$ cat src/rtl/program_sequencer.sv
// Fetch/decode/issue sequencer: owns the PC, registers the fetched instruction,
// issues one decoded operation per instruction and resolves jumps internally.
// Optional build macro STEP_LIMIT_EN adds an executed-instruction limit and a timeout flag.
//
// state   | meaning
// --------+--------------------------------------------------------------
// IDLE    | waiting for start after reset
// FETCH   | IR <= instruction at PC
// DECODE  | register branch-condition read address
// EXECUTE | issue op / resolve jump / detect HALT or illegal opcode
// HALT    | stopped; start restarts at PC 0 with a freshly latched select
module program_sequencer #(
    parameter int PC_WIDTH  = 8,
    parameter int MAX_STEPS = 1024
) (
    input  logic                clk,
    input  logic                reset,
    input  logic                start,
    input  logic [7:0]          program_select,
    output logic [PC_WIDTH-1:0] instr_address,
    output logic [7:0]          instr_program_select,
    input  logic [15:0]         instruction,
    output logic [3:0]          rf_ra_addr,
    input  logic [7:0]          rf_ra_data,
    output logic                exec_valid,
    output logic [3:0]          exec_opcode,
    output logic [3:0]          exec_rd,
    output logic [3:0]          exec_rs1,
    output logic [3:0]          exec_rs2,
    output logic [7:0]          exec_imm8,
    output logic                busy,
    output logic                halted,
`ifdef STEP_LIMIT_EN
    output logic                timeout,
`endif
    output logic                illegal
);

    typedef enum logic [2:0] {
        S_IDLE, S_FETCH, S_DECODE, S_EXECUTE, S_HALT
    } state_t;

    state_t                state_q, state_d;
    logic [PC_WIDTH-1:0]   pc_q, pc_d;
    logic [15:0]           ir_q, ir_d;
    logic [7:0]            sel_q, sel_d;
    logic [3:0]            ra_q, ra_d;
    logic [15:0]           xir_q, xir_d;
    logic                  xv_q, xv_d;
    logic                  halted_q, halted_d;
    logic                  illegal_q, illegal_d;
    logic [PC_WIDTH-1:0]   pc_inc, off4, off8;
`ifdef STEP_LIMIT_EN
    logic [15:0]           step_q, step_d;
    logic                  timeout_q, timeout_d;
`endif

    assign pc_inc = pc_q + PC_WIDTH'(1);
    assign off4   = PC_WIDTH'($signed(ir_q[3:0]));
    assign off8   = PC_WIDTH'($signed(ir_q[7:0]));

    always_ff @(posedge clk) begin
        if (reset) begin
            state_q   <= S_IDLE;
            pc_q      <= '0;
            ir_q      <= '0;
            sel_q     <= '0;
            ra_q      <= '0;
            xir_q     <= '0;
            xv_q      <= 1'b0;
            halted_q  <= 1'b0;
            illegal_q <= 1'b0;
`ifdef STEP_LIMIT_EN
            step_q    <= '0;
            timeout_q <= 1'b0;
`endif
        end else begin
            state_q   <= state_d;
            pc_q      <= pc_d;
            ir_q      <= ir_d;
            sel_q     <= sel_d;
            ra_q      <= ra_d;
            xir_q     <= xir_d;
            xv_q      <= xv_d;
            halted_q  <= halted_d;
            illegal_q <= illegal_d;
`ifdef STEP_LIMIT_EN
            step_q    <= step_d;
            timeout_q <= timeout_d;
`endif
        end
    end

    always_comb begin
        state_d   = state_q;
        pc_d      = pc_q;
        ir_d      = ir_q;
        sel_d     = sel_q;
        ra_d      = ra_q;
        xir_d     = xir_q;
        xv_d      = 1'b0;
        halted_d  = halted_q;
        illegal_d = illegal_q;
`ifdef STEP_LIMIT_EN
        step_d    = step_q;
        timeout_d = timeout_q;
`endif
        case (state_q)
            S_IDLE, S_HALT: begin
                if (start) begin
                    sel_d     = program_select;
                    pc_d      = '0;
                    halted_d  = 1'b0;
                    illegal_d = 1'b0;
                    state_d   = S_FETCH;
`ifdef STEP_LIMIT_EN
                    step_d    = '0;
                    timeout_d = 1'b0;
`endif
                end
            end
            S_FETCH: begin
                ir_d    = instruction;
                state_d = S_DECODE;
            end
            S_DECODE: begin
                ra_d    = ir_q[7:4];
                state_d = S_EXECUTE;
            end
            S_EXECUTE: begin
                state_d = S_FETCH;
                case (ir_q[15:12])
                    4'h0, 4'h1, 4'h2, 4'h3, 4'h4, 4'h5, 4'h6, 4'h7, 4'h8, 4'hB: begin
                        xv_d  = 1'b1;
                        xir_d = ir_q;
                        pc_d  = pc_inc;
                    end
                    4'hC:    pc_d = (rf_ra_data != 8'd0) ? pc_inc + off4 : pc_inc;
                    4'hD:    pc_d = pc_inc + off8;
                    4'hF:    pc_d = pc_inc;
                    4'hE: begin
                        halted_d = 1'b1;
                        state_d  = S_HALT;
                    end
                    default: begin
                        illegal_d = 1'b1;
                        halted_d  = 1'b1;
                        state_d   = S_HALT;
                    end
                endcase
`ifdef STEP_LIMIT_EN
                // The limiting instruction still completes; only the next fetch is suppressed.
                step_d = step_q + 16'd1;
                if (step_d == 16'(MAX_STEPS)) begin
                    timeout_d = 1'b1;
                    halted_d  = 1'b1;
                    state_d   = S_HALT;
                end
`endif
            end
            default: state_d = S_IDLE;
        endcase
    end

    assign instr_address        = pc_q;
    assign instr_program_select = sel_q;
    assign rf_ra_addr           = ra_q;
    assign exec_valid           = xv_q;
    assign exec_opcode          = xir_q[15:12];
    assign exec_rd              = xir_q[11:8];
    assign exec_rs1             = xir_q[7:4];
    assign exec_rs2             = xir_q[3:0];
    assign exec_imm8            = xir_q[7:0];
    assign busy                 = (state_q == S_FETCH) || (state_q == S_DECODE) ||
                                  (state_q == S_EXECUTE);
    assign halted               = halted_q;
    assign illegal              = illegal_q;
`ifdef STEP_LIMIT_EN
    assign timeout              = timeout_q;
`endif

endmodule
$ cat config.mk
export PLATFORM = asap7
export DESIGN_NAME = program_sequencer
export DESIGN_NICKNAME = d
export VERILOG_FILES = /design/src/rtl/program_sequencer.sv
export SDC_FILE = /design/constraint.sdc
export NUM_CORES = 1
export LEC_CHECK = 0
export BUFFER_PORTS_ARGS = -buffer_cell BUFx2_ASAP7_75t_R
export CELL_PAD_IN_SITES_DETAIL_PLACEMENT = 1
export CELL_PAD_IN_SITES_GLOBAL_PLACEMENT = 1
export CORE_UTILIZATION = 46
export CORNER = BC
export DETAILED_ROUTE_END_ITERATION = 10
export GPL_TIMING_DRIVEN = 0
export PLACE_DENSITY = 0.9
export SYNTH_ARGS = -nofsm -noshare
export SYNTH_HDL_FRONTEND = slang
export SYNTH_SLANG_ARGS = --single-unit
$ cat constraint.sdc
# times in ps, capacitances in fF
create_clock -name clk -period 790 [get_ports clk]
set_input_delay 39.5 -clock clk [delete_from_list [all_inputs] [get_ports clk]]
set_output_delay 39.5 -clock clk [all_outputs]
set_load 1 [all_outputs]
* Word-level counts from Yosys, hierarchy flattened
Index checks and enable logic that the tools add are counted.
Storage, ports and cells: latch bits 0, input bits 35, logic and storage cells 64, memories kept 0, bits in writable memories 0, memory bits (read-only) 0, flip-flop bits (word level) 58, output and inout port bits 48
Cells by class: shifts and indexed selects 0, mux-type cells 13, $add $sub $neg 3, div/mod/pow operators 0, magnitude comparators 0, multipliers 0, equal/unequal tests 21, bitwise operators 1, reductions and logical operators 17
Operators with widths (count):
- 4-bit equality test, second input constant | 6
- 8-bit case mux with 3 select lines | 1
- 8-bit adder | 2
- 4-bit by 3-bit equality test with 1-bit output, second input constant | 4
- 8-bit two-way mux | 2
- 8-bit case mux with 2 select lines | 1
- 14-bit OR reduction | 1
- 13-bit OR reduction | 1
- 3-bit case mux with 4 select lines | 1
- 11-bit OR reduction | 1
- 10-bit OR reduction | 1
- 3-bit AND reduction | 3
- 8-bit by 1-bit adder with 8-bit output, second input constant | 1
- 4-bit by 2-bit equality test with 1-bit output, second input constant | 2
- 8-bit nonzero test | 1
- 3-bit by 2-bit equality test with 1-bit output, second input constant | 2
- 3-bit two-way mux | 2
- 2-bit != test, second input constant | 3
- 4-bit by 1-bit equality test with 1-bit output, second input constant | 1
- 4-bit logical NOT | 1
- 1-bit two-way mux | 4
- 4-bit by 2-bit != test with 1-bit output, second input constant | 1
- 1-bit case mux with 2 select lines | 2
- 2-bit AND reduction | 2
- 7 further kinds | 9

* Depth between registers and ports, before layout
Gate-level depths: netlist of the first run.
depth in word-level cells 5, mapped depth 11, depth with buffers taken out 10

* Least setup slack after synthesis of the first run
Ideal clock, no wire load.
path kind register to register, start register pc_q[1], in the netlist instr_address[1], end register pc_q[7], in the netlist instr_address[7], arrival 274.1 ps, path buffers 1, library setup time 15.1 ps, clock period less this slack 289.3 ps, data required time 774.9 ps, slack 500.7 ps, stages on the path, launching flop included 12, cell sequence DFFHQNx1 BUFx3 OA21x2 OR3x1 FAx1 INVx1 MAJx2 OA21x2 OR4x1 AOI221x1 AND3x1 OA31x2
Between the ends: word-level cells in the longest chain between the ends 5, elaborated cells between the ends (all ways) 6, classes of those cells add/sub (3); mux (3)
Ends and longest elaborated chain:
- from (decl) | RTL line 44 | logic [PC_WIDTH-1:0] pc_q, pc_d;
- from (signal assigned) | RTL line 79 | pc_q <= pc_d;
- 8-bit by 1-bit adder with 8-bit output * | RTL line 58 | assign pc_inc = pc_q + PC_WIDTH'(1);
- 8-bit adder | RTL line 138 | 4'hC: pc_d = (rf_ra_data != 8'd0) ? pc_inc + off4 : pc_inc;
- 8-bit two-way mux | RTL line 138
- 8-bit case mux with 3 select lines * | RTL line 132 | case (ir_q[15:12])
- 8-bit case mux with 2 select lines * | RTL line 108 | case (state_q)
Mark *: on every way between the ends. The rest lies on a longest branch, timed or not. A chain may end at the register's enable or synchronous reset.

* Final worst setup path of the first run
Ends and elaborated chain as after synthesis.

==> results.toml, run 1 <==
[yosys]
synthTopCellsByArea = "DFFHQNx1 35%, OA211x2 11%, NAND2x1 8.1%, INVx1 5.2%, BUFx2 4.7%"
ys_ff_latch = 58
syn_area_sq_um = 48.3
syn_nets = 431
synth_warnings = 1
synth-main-ff-cell = "DFFHQNx1"
synth_top_cell_by_area = "DFFHQNx1"
ys_types = 38
synth_top_cell_area_share = 0.350
ys_seq_area_frac = 0.350
syn_avg_cell_area_sq_um = 0.123
syn_inst = 394
ys_async_sr_fraction = 0

[setup_path]
start_kind = "register"
ff2ff_path_depth = 11
cp.required_ps = 826
cp.arrival_ps = 353
crit_type = "reg2reg"
worstSetupEndpointType = "register"
cp_max_fo = 10

[sta]
final_hold_viol_count = 0
setup_violations = 0
finalMaxSlewViolations = 0
max_slew_margin = 0.789
fin_setup_tns_ps = 0
tightest_slew_ps = 67.6
fmax_mhz = 3160
fin_crit_ps = 316
setup_slack_ps = 474
worst_clock_skew_ps = 3.88
finalHoldWorstSlack_ps = 8.09
period_share = 0.400
rsz0062_at_grt = "false"

[finish]
drive_gt1_frac = 0.496
fin_util = 0.570
diodes = 0
nNetsFinal = 523
mostFrequentLayoutCells = "123 x BUFx2, 58 x DFFHQNx1, 57 x INVx1, 46 x OA211x2, 45 x NAND2x1"
design_area_sq_um = 58.1
fillCellCount = 775
fin_cells = 564
area_delta_synth_final_pct = 20.2
layout_commonest_cell = "BUFx2"

[detailed_routing]
via_count = 3770
dr.pass1.iters = 2
viasPerCell = 6.68
drc = 0
wl_per_cell_microns = 2.01
drtAntennaViolNets = 0
routed_wl_microns = 1130
drt_first_iter_violations = 67

[cts]
clockBufferDepth = 2
cts_made_buffers = 9
cts_hold_buf = 0
clk_latency_ps = 45
path_clk_slew_ps = 21
cts.sink_count = 58
postCtsSetupBuffers = 0
ctsHtreeMaxLevel = 3
cts_resized = 0
cts_root_buf = "BUFx2"
cts_tree = "built"

[run_status]
status = "completed"

[power]
power_density_nw_per_um2 = 9040
vdd_ir_drop_max_mv = 2.96
total_power_uw = 525
p_leak_nw = 39.6

[placement]
place_area_sq_um = 56.4
place_hpwl_microns = 891
place_congestion = 0.526
dp_cells = 549
portBuffers = 81
dpl_worst_slack_ps = 479

[worst_hold_path]
min_path_type = "in2reg"
min_path_cells = 2

[floorplanning]
placementRows = 37
die-area_sq_um = 150
io_pins = 83
die_w_microns = 12.3
initial_utilization = 0.474
core_sq_um = 102
dieHeight_microns = 12.3

[global_routing]
first_global_vias = 3801
track_usage = 0.0943
grt-ovfl-total = 0
grt_pass1_wl_microns = 1790
grt_start_max_net_pins = 11

[job]
max_cap_violations = 0
## cells by family (layout without fill, tap and decap cells)
logic type                 Yosys count  count (layout)  share of synthesized area
AOI/OAI and AO/OA                   99              99                      0.239
and+or+nand+nor                    122             122                      0.230
xor gates and xnor gates            17              17                     0.0567
buffers and inverters               94             190                      0.110
DFF                                 58              58                      0.350
adders and majority gates            4               4                     0.0139
## Yosys cell counts, types with 5 or more instances
| master | number |
|---|---|
| DFFHQNx1 | 58 |
| INVx1 | 57 |
| OA211x2 | 46 |
| NAND2x1 | 45 |
| BUFx2 | 31 |
| OA21x2 | 17 |
| AND3x1 | 13 |
| AO21x1 | 13 |
| NOR2x1 | 13 |
| XNOR2x2 | 13 |
| AND2x2 | 12 |
| OR2x2 | 12 |
| OR3x1 | 11 |
| OAI21x1 | 6 |
| AO32x1 | 5 |
| BUFx3 | 5 |
| OR4x1 | 5 |
## cell type report
type	instances	area (sq um)	area share
buffer	37	2.84	0.0489
clock buffer	15	1.71	0.0294
inverter	57	2.49	0.0429
multi-input combinational	242	26.1	0.449
sequential	58	16.9	0.291
tap	74	2.16	0.0371
timing repair buffer	81	5.90	0.102
## per-layer routing
metal | up-vias | share of wire | routed length (microns) | track usage
M7 | - | 0 | 0 | 0
M6 | 0 | 0 | 0 | 0
M5 | 0 | 0.042 | 47 | 0.0384
M4 | 56 | 0.081 | 92 | 0.0281
M3 | 196 | 0.50 | 563 | 0.197
M2 | 2021 | 0.38 | 428 | 0.196
M1 | 1497 | - | - | -
## worst paths after layout
check	from	to	slack [ps]
setup / recovery	instr_address[1]	instr_address[7]	474
setup reg to reg	instr_address[1]	instr_address[7]	474
hold / removal	reset	state_q[2]	8
hold reg to reg	xir_q[15]	xir_q[15]	49
## power by group
group          internal, mW  switching (mW)  leakage (nW)  total [mW]
logic                 0.125           0.120          28.8       0.245
registers             0.167          0.0238          9.48       0.191
clock network        0.0495          0.0403          1.34      0.0898
## critical path: stages (launching register included)
cell      delay [ps]
DFFHQNx1          43
BUFx3             23
OA21x2            21
OR3x1             25
FAx1              37
INVx1             24
MAJx2             28
OA21x2            13
OR4x1             27
AOI221x1          18
AND3x1            23
OA31x2            22
## sequential cells by signal (all words and copies together) (netlist names)
signal                count
instr_address             8
rf_ra_addr                4
ir_q                     16
exec_valid                1
illegal                   1
xir_q                    16
instr_program_select      8
halted                    1
state_q                   3
No activity file was read; power rests on OpenSTA's default activity.
==> inputs of run 2 (changes only) <==
ABC_AREA = 1   (was not set)
CORE_UTILIZATION = 43   (was 46)
PLACE_DENSITY = 0.85   (was 0.9)
clock period = 310 ps   (was 790 ps; I/O delays follow)
==> results.toml, run 2 <==
[floorplanning]
initial_utilization = 0.440
dieHeight_microns = 12.7
core_sq_um = 112
placementRows = 39
io_pins = 83
die-area_sq_um = 161
die_w_microns = 12.7

[yosys]
ys_types = 30
ys_async_sr_fraction = 0
syn_inst = 409
syn_area_sq_um = 49.3
ys_ff_latch = 58
syn_avg_cell_area_sq_um = 0.121
synth_common_cells = "70 x INVx1, 58 x DFFHQNx1, 50 x NAND2x1"
ys_seq_area_frac = 0.343
synth_top_cell_by_area = "DFFHQNx1"
synth_top_cell_area_share = 0.343
syn_nets = 446
synth_warnings = 1
synth-main-ff-cell = "DFFHQNx1"
synthTopCellsByArea = "DFFHQNx1 34%, NAND2x1 8.9%, OA211x2 7.6%, OA21x2 6.8%, INVx1 6.2%"
yosysMostFrequentCell = "INVx1"

[detailed_routing]
dr.pass1.iters = 3
viasPerCell = 6.26
routed_wl_microns = 1160
drtAntennaViolNets = 0
drc = 0
wl_per_cell_microns = 1.85
via_count = 3919
drt_first_iter_violations = 67

[placement]
portBuffers = 81
place_hpwl_microns = 873
place_congestion = 0.560
dpl_worst_slack_ps = 44.4

[cts]
cts_root_buf = "BUFx4"
cts_made_buffers = 9
cts_resized = 0
clk_latency_ps = 46
cts_tree = "built"
clockBufferDepth = 2
path_clk_slew_ps = 16
ctsHtreeMaxLevel = 3
cts.sink_count = 58

[sta]
fin_crit_ps = 265
final_hold_viol_count = 0
setup_violations = 0
finalHoldWorstSlack_ps = 1.60
tightest_slew_ps = 69.5
setup_slack_ps = 45.1
finalMaxSlewViolations = 0
max_slew_margin = 0.783
fmax_mhz = 3780
rsz0062_at_grt = "false"
period_share = 0.854
worst_clock_skew_ps = 3.25
fin_setup_tns_ps = 0

[finish]
seq_area_sq_um = 16.9
fin_util = 0.560
nNetsFinal = 582
layout_commonest_cell = "BUFx2"
multi_input_area_sq_um = 27.0
drive_gt1_frac = 0.504
area_delta_synth_final_pct = 27.2
reg.largest.list = "ir_q x16, xir_q x16"
mostFrequentLayoutCells = "147 x BUFx2, 70 x INVx1, 58 x DFFHQNx1, 50 x NAND2x1, 33 x OA21x2"
diodes = 0
fillCellCount = 866

[power]
p_leak_nw = 42.4
vdd_ir_drop_max_mv = 5.58
power_density_nw_per_um2 = 15600

[setup_path]
cp.required_ps = 345
crit_type = "reg2reg"
reg2reg_from = "instr_address[0]"
endpoint = "instr_address[4]"
start_kind = "register"
r2r_setup_slack_ps = 45
cp.arrival_ps = 300
ff2ff_path_depth = 9
startpoint = "instr_address[0]"
r2r-end = "instr_address[4]"
worstSetupEndpointType = "register"
cp_max_fo = 5

[global_routing]
track_usage = 0.0883
first_global_vias = 3911
grt_pass1_wl_microns = 1840
grt-ovfl-total = 0
grt_start_max_net_pins = 11

[run_status]
status = "completed"

[worst_hold_path]
min_path_type = "in2reg"

[job]
max_cap_violations = 0
[run 2: cell count changes in the layout (fill, tap and decap cells not counted), sizes merged, moves of 14 or more]
| cell | change |
|---|---|
| OA21 | +16 |
| INV | +16 |
| AOI21 | +15 |
| BUF | +32 |
| OAI21 | +14 |
| OA211 | -14 |
[run 2: timing repair]
item                      4_1_cts  5_1_grt
hold endpoints to repair       31        4
hold buffers                   40        4
setup buffers                   0        0
[run 2: final cells by class]
cell class,instances,area share
buffer,26,0.0337
multi-input combinational,252,0.431
inverter,73,0.0516
sequential,58,0.270
tap,78,0.0363
clock buffer,14,0.0321
timing repair buffer,125,0.145
[run 2: critical path, stage by stage (launching register included)]
cell and delay (ps):
DFFHQNx1 56, NOR2x2 24, XOR2x2 32, XOR2x2 25
NOR2x1 8, OAI21x1 24, FAx1 44, AOI22x1 12
AO21x1 19, AOI21x1 9
[run 2: worst min-delay path by stage]
stage	startpoint	endpoint	slack (ps)	cells after the start
after floorplan	program_select[6]	instr_program_select[6]	21	1
after detailed placement	reset	instr_address[7]	31	2
after global routing	instruction[8]	ir_q[8]	0.2	3
final	instruction[8]	ir_q[8]	2	3
after global placement	reset	instr_address[6]	30	2
after CTS	instruction[10]	ir_q[10]	0.3	3
[run 2: layer usage]
metal	GRT usage	vias up	wire (microns)
M6	0	0	0
M3	0.180	174	573
M7	0	-	0
M5	0.0237	0	36
M1	-	1573	-
M4	0.0337	49	84
M2	0.193	2123	464
[run 2: cell families (layout without fill, tap and decap cells)]
kind of cell / count (synthesis) / in the layout / share of synthesized area
buffers and inverters: 99 / 238 / 0.109
AND/OR/NAND/NOR: 109 / 109 / 0.208
adder cells (fa/ha/maj): 5 / 5 / 0.0163
XOR/XNOR: 19 / 19 / 0.0618
flip-flops: 58 / 58 / 0.343
AO/OA/AOI/OAI: 119 / 119 / 0.263
[run 2: power by group]
group          switching [mW]  internal, mW  total (mW)
logic                   0.158         0.164       0.322
registers              0.0329         0.351       0.384
clock network           0.105         0.167       0.272
total                   0.296         0.682       0.978
[run 2: per-stage QoR]
step | cells | instance area [sq um] | total power [mW]
after detailed placement | 568 | 57.5 | 0.703
after floorplan | 409 | 49.3 | 0.639
after global routing | 626 | 62.7 | 1.00
after global placement | 568 | 57.5 | 0.697
final | 626 | 62.7 | 0.978
after CTS | 622 | 62.4 | 0.978
==> inputs of run 3 (changes only) <==
ABC_AREA = not set   (was 1)
BUFFER_PORTS_ARGS = -buffer_cell BUFx4_ASAP7_75t_R   (was -buffer_cell BUFx2_ASAP7_75t_R)
CORE_MARGIN = 2   (was not set)
==> results.toml, run 3 (synthesized netlist as in run 1, its figures left out) <==
[setup_path]
crit_type = "reg2reg"
crit_buf_inv = 2
crit_family = "simple AND/OR/NAND/NOR gates"
cpMostUsedCell = "OA21x2"
ff2ff_path_depth = 11
max_stage_delay_ps = 43
cp.arrival_ps = 339
worstSetupEndpointType = "register"
crit_cells = 11
cp_max_fo = 10
start_kind = "register"
cp_cell_sequence = "BUFx6f, OA21x2, OR3x1, FAx1, INVx1, MAJx2, OA21x2, OR4x1, AOI221x1, AND3x1, OA31x2"
crit_slowest_cell = "DFFHQNx1"
cp.required_ps = 348

[detailed_routing]
wl_per_cell_microns = 2.19
drtAntennaViolNets = 0
wl_m4_microns = 83
via_count = 3988
route.m3.wl_microns = 666
dr.pass1.iters = 3
routed_wl_microns = 1310
drc = 0
drt_first_iter_violations = 74
viasPerCell = 6.68
wl_m2_microns = 497

[placement]
place_hpwl_microns = 985
dpl_worst_slack_ps = -1.80
portBuffers = 81
place_congestion = 0.546
dp_cells = 551

[cts]
cts_root_buf = "BUFx2"
cts.sink_count = 58
clockBufferDepth = 2
cts_tree = "built"
ctsHtreeMaxLevel = 3
cts_made_buffers = 9
path_clk_slew_ps = 22
clk_latency_ps = 46

[finish]
seq_area_sq_um = 16.9
diodes = 0
fin_cells = 597
reg.largest.list = "ir_q x16, xir_q x16"
area_delta_synth_final_pct = 31.3
nNetsFinal = 553
fillCellCount = 815
mostFrequentLayoutCells = "81 x BUFx4, 68 x BUFx2, 57 x INVx1, 56 x DFFHQNx1, 46 x OA211x2"
multi_input_area_sq_um = 26.1
drive_gt1_frac = 0.530
layout_commonest_cell = "BUFx4"

[floorplanning]
initial_utilization = 0.447
placementRows = 38
core_sq_um = 108
die_w_microns = 14.6
io_pins = 83
die-area_sq_um = 213
dieHeight_microns = 14.6

[worst_hold_path]
min_path_cells = 4
min_path_type = "in2reg"

[global_routing]
grt_pass1_wl_microns = 2000
track_usage = 0.0742
grt-ovfl-total = 0
first_global_vias = 3872
grt_start_max_net_pins = 11

[sta]
fin_crit_ps = 301
tightest_slew_ps = 61.9
worst_clock_skew_ps = 3.83
period_share = 0.972
setup_violations = 0
final_hold_viol_count = 0
fmax_mhz = 3320
rsz0062_at_grt = "false"
finalMaxSlewViolations = 0
setup_slack_ps = 8.79
max_slew_margin = 0.807

[job]
max_cap_violations = 0

[power]
p_leak_nw = 44.8
power_density_nw_per_um2 = 23100
vdd_ir_drop_max_mv = 10.5

[run_status]
status = "completed"
[run 3: cell count changes in the layout (fill, tap and decap cells not counted), sizes merged, moves of 13 or more]
cell   before  now
OA21       33   17
OA211      32   46
XOR2       16    3
INV        73   57
OAI21      20    6
AOI21      16    1
[run 3: where the power goes]
part           leakage [nW]  internal [mW]  switching [mW]  total [mW]
Sequential             9.56          0.426          0.0617       0.488
Combinational          33.2          0.362           0.315       0.677
Clock                  2.02          0.190           0.112       0.302
Total                  44.8          0.978           0.489        1.47
[run 3: final cells by class]
type	count	share of cell area
Tap cell	76	0.0349
Sequential cell	58	0.267
Clock buffer	16	0.0370
Inverter	57	0.0393
Multi-Input combinational cell	242	0.411
Timing Repair Buffer	111	0.165
Buffer	37	0.0457
[run 3: per-stage QoR]
step                utilization  instance area, sq um  power (mW)  hold WS (ps)  setup TNS (ps)
floorplan                     -                  48.3       0.997          22.8               0
global placement          0.545                  58.8        1.15          31.5               0
detailed placement        0.545                  58.8        1.16          31.9           -1.80
CTS                       0.584                  63.1        1.46          1.23               0
global route              0.588                  63.5        1.51          1.30               0
finish                    0.588                  63.5        1.47          3.51               0
[run 3: repair_timing]
| item | 4_1_cts | 5_1_grt |
|---|---|---|
| setup endpoints to repair | 0 | 1 |
| hold endpoints to repair | 28 | 1 |
| resized for setup | 0 | 3 |
| hold buffers | 27 | 1 |
| setup buffers | 0 | 2 |
[run 3: routing by layer]
layer | vias up | GRT usage | part of all wire
M7 | - | 0 | 0
M5 | 0 | 0.0242 | 0.045
M1 | 1557 | - | -
M2 | 2175 | 0.155 | 0.38
M6 | 0 | 0 | 0
M3 | 193 | 0.157 | 0.51
M4 | 63 | 0.0226 | 0.064
[run 3: worst reg2reg max path, stage delays in order (launching register included)]
cell and delay, ps:
DFFHQNx1 43, BUFx6f 19, OA21x2 20, OR3x1 24, FAx1 32, INVx1 24, MAJx2 29, OA21x2 14
OR4x1 27, AOI221x1 17, AND3x1 22, OA31x2 21
[run 3: path summary, 6_finish.rpt]
check / startpoint / end / slack [ps]
min reg2reg: state_q[2] / state_q[1] / 47
max: instr_address[1] / instr_address[7] / 9
min: start / state_q[2] / 4
max reg2reg: instr_address[1] / instr_address[7] / 9
